`src/rtl/groestl_msg_feeder.sv`:
```
// rtl/groestl_msg_feeder.sv - Avalon-MM master feeding message words into a Groestl core and streaming out the digest
module groestl_msg_feeder #(
    parameter logic [4:0] CTRL_ADDR   = 5'h00,
    parameter logic [4:0] DATA_ADDR   = 5'h01,
    parameter logic [4:0] CLEAR_ADDR  = 5'h04,
    parameter logic [4:0] STATUS_ADDR = 5'h10,
    parameter logic [4:0] HASH_BASE   = 5'h08,
    parameter int         HASH_WORDS  = 8,
    parameter int         POLL_GAP    = 16,
    parameter int         POLL_MAX    = 1024
) (
    input  logic        clk,
    input  logic        reset,
    input  logic        s_valid,
    output logic        s_ready,
    input  logic [31:0] s_ctrl,
    input  logic [31:0] s_data,
    input  logic        s_last,
    output logic [4:0]  m_address,
    output logic [31:0] m_writedata,
    output logic [3:0]  m_byteenable,
    output logic        m_write,
    output logic        m_read,
    output logic        m_chipselect,
    input  logic [31:0] m_readdata,
    output logic        h_valid,
    input  logic        h_ready,
    output logic [31:0] h_data,
    output logic        h_last,
    output logic        busy,
    output logic        timeout_err
);

    localparam int PCW = $clog2(POLL_MAX + 1);
    localparam int GCW = (POLL_GAP > 1) ? $clog2(POLL_GAP) : 1;
    localparam logic [PCW-1:0] POLL_LIM = PCW'(POLL_MAX);
    localparam logic [GCW-1:0] GAP_LIM  = GCW'(POLL_GAP - 1);
    localparam logic [2:0]     LAST_IDX = 3'(HASH_WORDS - 1);

    typedef enum logic [3:0] {
        S_IDLE,
        S_WR_CTRL,
        S_GAP_CTRL,
        S_WR_DATA,
        S_GAP_DATA,
        S_NEXT,
        S_POLL_RD,
        S_POLL_WAIT,
        S_POLL_IDLE,
        S_CLEAR,
        S_GAP_CLEAR,
        S_HASH_RD,
        S_HASH_WAIT,
        S_HASH_OUT
    } state_t;

    state_t         state, state_n;
    logic [31:0]    ctrl_q, ctrl_n;
    logic [31:0]    data_q, data_n;
    logic           last_q, last_n;
    logic [PCW-1:0] poll_cnt, poll_n;
    logic [GCW-1:0] gap_cnt, gap_n;
    logic [2:0]     idx, idx_n;
    logic           s_ready_n;
    logic           m_write_n, m_read_n;
    logic [4:0]     m_address_n;
    logic [31:0]    m_writedata_n;
    logic           h_valid_n, h_last_n;
    logic [31:0]    h_data_n;
    logic           timeout_n;
    logic           take;

    assign take         = s_valid & s_ready;
    assign m_byteenable = 4'b1111;
    assign busy         = (state != S_IDLE);

    // Next-state and next-output decode; bus strobes are derived from the state being entered
    always_comb begin
        state_n       = state;
        ctrl_n        = ctrl_q;
        data_n        = data_q;
        last_n        = last_q;
        poll_n        = poll_cnt;
        gap_n         = gap_cnt;
        idx_n         = idx;
        h_valid_n     = h_valid;
        h_data_n      = h_data;
        h_last_n      = h_last;
        timeout_n     = timeout_err;
        s_ready_n     = 1'b0;
        m_write_n     = 1'b0;
        m_read_n      = 1'b0;
        m_address_n   = 5'h00;
        m_writedata_n = 32'h0;

        case (state)
            S_IDLE, S_NEXT: begin
                if (take) begin
                    state_n = S_WR_CTRL;
                    ctrl_n  = s_ctrl;
                    data_n  = s_data;
                    last_n  = s_last;
                    if (state == S_IDLE) begin
                        timeout_n = 1'b0;
                    end
                end
            end
            S_WR_CTRL:  state_n = S_GAP_CTRL;
            S_GAP_CTRL: state_n = S_WR_DATA;
            S_WR_DATA:  state_n = S_GAP_DATA;
            S_GAP_DATA: begin
                if (last_q) begin
                    state_n = S_POLL_RD;
                    poll_n  = PCW'(1);
                end else begin
                    state_n = S_NEXT;
                end
            end
            S_POLL_RD:  state_n = S_POLL_WAIT;
            S_POLL_WAIT: begin
                gap_n = '0;
                if (m_readdata[0]) begin
                    state_n = S_CLEAR;
                end else if (poll_cnt == POLL_LIM) begin
                    state_n   = S_IDLE;
                    timeout_n = 1'b1;
                end else begin
                    state_n = S_POLL_IDLE;
                end
            end
            S_POLL_IDLE: begin
                if (gap_cnt == GAP_LIM) begin
                    state_n = S_POLL_RD;
                    poll_n  = poll_cnt + 1'b1;
                end else begin
                    gap_n = gap_cnt + 1'b1;
                end
            end
            S_CLEAR:     state_n = S_GAP_CLEAR;
            S_GAP_CLEAR: begin
                idx_n   = 3'd0;
                state_n = S_HASH_RD;
            end
            S_HASH_RD:   state_n = S_HASH_WAIT;
            S_HASH_WAIT: begin
                h_valid_n = 1'b1;
                h_data_n  = m_readdata;
                h_last_n  = (idx == LAST_IDX);
                state_n   = S_HASH_OUT;
            end
            S_HASH_OUT: begin
                if (h_ready) begin
                    h_valid_n = 1'b0;
                    if (idx == LAST_IDX) begin
                        state_n = S_IDLE;
                    end else begin
                        idx_n   = idx + 1'b1;
                        state_n = S_HASH_RD;
                    end
                end
            end
            default: state_n = S_IDLE;
        endcase

        case (state_n)
            S_WR_CTRL: begin
                m_write_n     = 1'b1;
                m_address_n   = CTRL_ADDR;
                m_writedata_n = ctrl_n;
            end
            S_WR_DATA: begin
                m_write_n     = 1'b1;
                m_address_n   = DATA_ADDR;
                m_writedata_n = data_q;
            end
            S_CLEAR: begin
                m_write_n   = 1'b1;
                m_address_n = CLEAR_ADDR;
            end
            S_POLL_RD: begin
                m_read_n    = 1'b1;
                m_address_n = STATUS_ADDR;
            end
            S_HASH_RD: begin
                m_read_n    = 1'b1;
                m_address_n = HASH_BASE + {2'b00, idx_n};
            end
            S_IDLE, S_NEXT: s_ready_n = 1'b1;
            default: ;
        endcase
    end

    // State, datapath and registered outputs; reset aborts any transaction in flight
    always_ff @(posedge clk) begin
        if (reset) begin
            state        <= S_IDLE;
            ctrl_q       <= 32'h0;
            data_q       <= 32'h0;
            last_q       <= 1'b0;
            poll_cnt     <= '0;
            gap_cnt      <= '0;
            idx          <= 3'd0;
            s_ready      <= 1'b0;
            m_write      <= 1'b0;
            m_read       <= 1'b0;
            m_chipselect <= 1'b0;
            m_address    <= 5'h00;
            m_writedata  <= 32'h0;
            h_valid      <= 1'b0;
            h_data       <= 32'h0;
            h_last       <= 1'b0;
            timeout_err  <= 1'b0;
        end else begin
            state        <= state_n;
            ctrl_q       <= ctrl_n;
            data_q       <= data_n;
            last_q       <= last_n;
            poll_cnt     <= poll_n;
            gap_cnt      <= gap_n;
            idx          <= idx_n;
            s_ready      <= s_ready_n;
            m_write      <= m_write_n;
            m_read       <= m_read_n;
            m_chipselect <= m_write_n | m_read_n;
            m_address    <= m_address_n;
            m_writedata  <= m_writedata_n;
            h_valid      <= h_valid_n;
            h_data       <= h_data_n;
            h_last       <= h_last_n;
            timeout_err  <= timeout_n;
        end
    end

endmodule

```
`config.mk`:
```
export PLATFORM = ihp-sg13g2
export DESIGN_NAME = groestl_msg_feeder
export DESIGN_NICKNAME = d
export VERILOG_FILES = /design/src/rtl/groestl_msg_feeder.sv
export SDC_FILE = /design/constraint.sdc
export NUM_CORES = 1
export LEC_CHECK = 0
export BUFFER_PORTS_ARGS = -buffer_cell sg13g2_buf_4
export CAP_MARGIN = 20
export CORE_AREA = 17 17 163 166
export DETAILED_ROUTE_END_ITERATION = 8
export DIE_AREA = 0 0 180 183
export MAX_ROUTING_LAYER = Metal4
export PLACE_DENSITY = 0.8
export SYNTH_ARGS = -nofsm -noshare
export SYNTH_HDL_FRONTEND = slang
export SYNTH_SLANG_ARGS = --single-unit
```
`constraint.sdc`:
```
create_clock -name clk -period 1.65 [get_ports clk]
set_input_delay 0.2475 -clock clk [delete_from_list [all_inputs] [get_ports clk]]
set_output_delay 0.2475 -clock clk [all_outputs]
set_load 0.02 [all_outputs]
```
==> flow_metrics.tcl <==
set metrics [dict create \
    required_ns 1.88 \
    postSynth.topFlopCell "sg13g2_dfrbpq_1" \
    chipHeight_um 183 \
    synthesis.instances 621 \
    initialDrtViolationCount 267 \
    cts.sink_count 131 \
    cts-buffers-inserted 49 \
    fin_total_pwr_uw 9950 \
    synth_area_um2 10700 \
    sequential_fraction_of_the_synthesis_area 0.599 \
    initial_antenna_violation_count 0 \
    floorplan.initialDensity 0.513 \
    max_freq_mhz 664 \
    pwr_density_cell_nw_per_um2 629 \
    peakVddDrop_v 0.0106 \
    tritoncts "built" \
    dp_cells 943 \
    min_period_ns 1.51 \
    nets 1095 \
    layout.cells.most_common_list "sg13g2_buf_4 (177), sg13g2_nand2_1 (140), sg13g2_tiehi (135)" \
    cell_type_with_the_largest_total_area_after_synthesis "sg13g2_dfrbpq_1" \
    drc 0 \
    die_area_um2 32900 \
    netlist_top_cells_area "sg13g2_dfrbpq_1 (60%), sg13g2_nand2_1 (9.5%), sg13g2_a21oi_1 (7.5%)" \
    timing_hold_violations_final 0 \
    worst_setup_hold_path_clk_slew_ns 0.03 \
    synth-warning-count 1 \
    drive_gt1_frac 0.257 \
    critPathCaptureType "flip-flop" \
    max_cap_viols 0 \
    ys_types 36 \
    avgRoutedWirePerCell_um 23.8 \
    crit_path_max_fanout 8 \
    worst_hold_path_type "primary input to flip-flop" \
    num_rows 38 \
    io_pins 182 \
    report.final.slew_viol_count 0 \
    ctsLongestPathBuffers 3 \
    rsz0062_at_grt "no" \
    timing_worst_slew_pin_value_ns 0.312 \
    coreArea_um2 20900 \
    violations "fanout limit" \
    fin_setup_tns_ns 0 \
    post_synthesis_average_cell_area_um2 17.2 \
    port_buffers 177 \
    fillCellCount 844 \
    drtPass1Iterations 4 \
    place.detailed.hpwl_mm 18.9 \
    setup_violations 0 \
    vias_in_the_first_global_route 5421 \
    instances_no_fill 995 \
    grt_pass1_wl_mm 37.0 \
    num_tap_cells 0 \
    timing.final.crit_share 0.912 \
    root_buffer "sg13g2_buf_8" \
    maxSlewHeadroom 0.876 \
    clock_skew_ns 0.00826 \
    most_common_cell_after_layout_fill_and_taps_aside "sg13g2_buf_4" \
    worstSkewPairLatency_ns 0.36 \
    post-cts-setup-buffers 0 \
    count_of_antenna_violating_nets_left_after_detailed_routing 0 \
    static-leakage-power_uw 0.456 \
    critical_path_arrival_ns 1.73 \
    antenna-diode-count 0 \
    grt_overflow_total 0 \
    utilization 0.756 \
    register_area_um2 6420 \
    average_vias_per_placed_instance 5.26 \
    criticalPathCategory "flip-flop to flip-flop" \
    pin_count_of_the_biggest_net_entering_global_routing 17 \
    vias 5231 \
    tightest_hold_margin_ns 0.0536 \
    multi_input_comb_area_um2 3770 \
    critical_path.startpoint_type "flip-flop" \
    yosysTopAreaCellShare 0.599 \
    gr-usage-all-layers 0.136 \
    synthToLayoutAreaGrowth_pct 47.5 \
    floorplan.die.width_um 180 \
    result_of_the_run "finished, violations left" \
    place_congestion 0.714 \
    clock_tree.htree_level_count 5 \
    yosys_register_bits 131 \
    routed_wirelength_mm 23.7 \
    drv_fanout 1 \
]
## final timing paths
kind,startpoint,end,slack (ns),depth (start not counted)
setup reg to reg,state[2]$_SDFF_PP0_,data_q[6]$_SDFFE_PP0P_,0.14,9
hold / removal,m_readdata[6],h_data[6]$_SDFFE_PP0P_,0.05,3
hold reg to reg,h_data[7]$_SDFFE_PP0P_,h_data[7]$_SDFFE_PP0P_,0.30,2
setup / recovery,state[2]$_SDFF_PP0_,data_q[6]$_SDFFE_PP0P_,0.14,9
## cells by family after synthesis
family,count (synthesis),share of synthesized area
AND/OR/NAND/NOR,275,0.210
other,1,0.000678
AO/OA/AOI/OAI,149,0.136
XOR/XNOR,2,0.00271
buffers and inverters,61,0.0478
flip-flops,131,0.599
multiplexers,2,0.00339
## layer usage
metal	track usage	wire length (µm)	share of wire	up-vias
Metal3	0.140	9770	0.41	94
Metal2	0.266	13400	0.57	2320
Metal5	-	0	0	-
Metal1	-	-	-	2817
Metal4	0.000688	501	0.021	0
## area by class of cell
cell class | count | area share
Timing Repair Buffer | 239 | 0.193
Clock inverter | 3 | 0.00103
Tie cell | 135 | 0.0620
Multi-Input combinational cell | 428 | 0.239
Inverter | 10 | 0.00345
Sequential cell | 131 | 0.406
Clock buffer | 49 | 0.0952
## Yosys cell counts, drive strengths merged (6+ instances only)
library cell and instances:
nor2b 6, nor2 60, nand2b 9, and2 10, nand3b 6, nor3 7, a21oi 95, a22oi 34
inv 10, o21ai 18, buf 51, or3 6, nand2 141, nor4 7, dfrbpq 131, nand3 8
or2 8
## worst max-delay path, cell delays in order (launching register included)
cell	delay [ns]
sg13g2_dfrbpq_1	0.26
sg13g2_buf_1	0.17
sg13g2_and2_1	0.11
sg13g2_o21ai_1	0.09
sg13g2_nor2_1	0.14
sg13g2_buf_8	0.12
sg13g2_buf_1	0.13
sg13g2_buf_1	0.18
sg13g2_nand2_1	0.10
sg13g2_a21oi_1	0.07
## state kept, by name (all words and copies together) (netlist names), 3 cells and up
signal / flops
data_q: 32
h_data: 32
m_writedata: 32
poll_cnt: 11
m_address: 5
gap_cnt: 4
state: 4
idx: 3
## power breakdown
part | internal (µW) | switching, µW | total (µW)
registers | 4650 | 96.7 | 4750
clock network | 2870 | 1140 | 4020
logic | 525 | 657 | 1180
total | 8050 | 1900 | 9950
## what timing repair did
action / CTS / global route
resized for setup: 0 / 3
hold buffers: 0 / 0
setup endpoints to repair: 0 / 9
## stage by stage
| stage | area (µm²) | worst slack (ns) |
|---|---|---|
| 6_report | 15800 | 0.145 |
| 5_1_grt | 15800 | 0.0166 |
| 4_1_cts | 15800 | 0.0819 |
| 3_5_place_dp | 14300 | 0.113 |
| 3_3_place_gp | 14300 | 0.198 |
| 2_1_floorplan | 11700 | 0.361 |
Power figures use the tool's default switching activity.
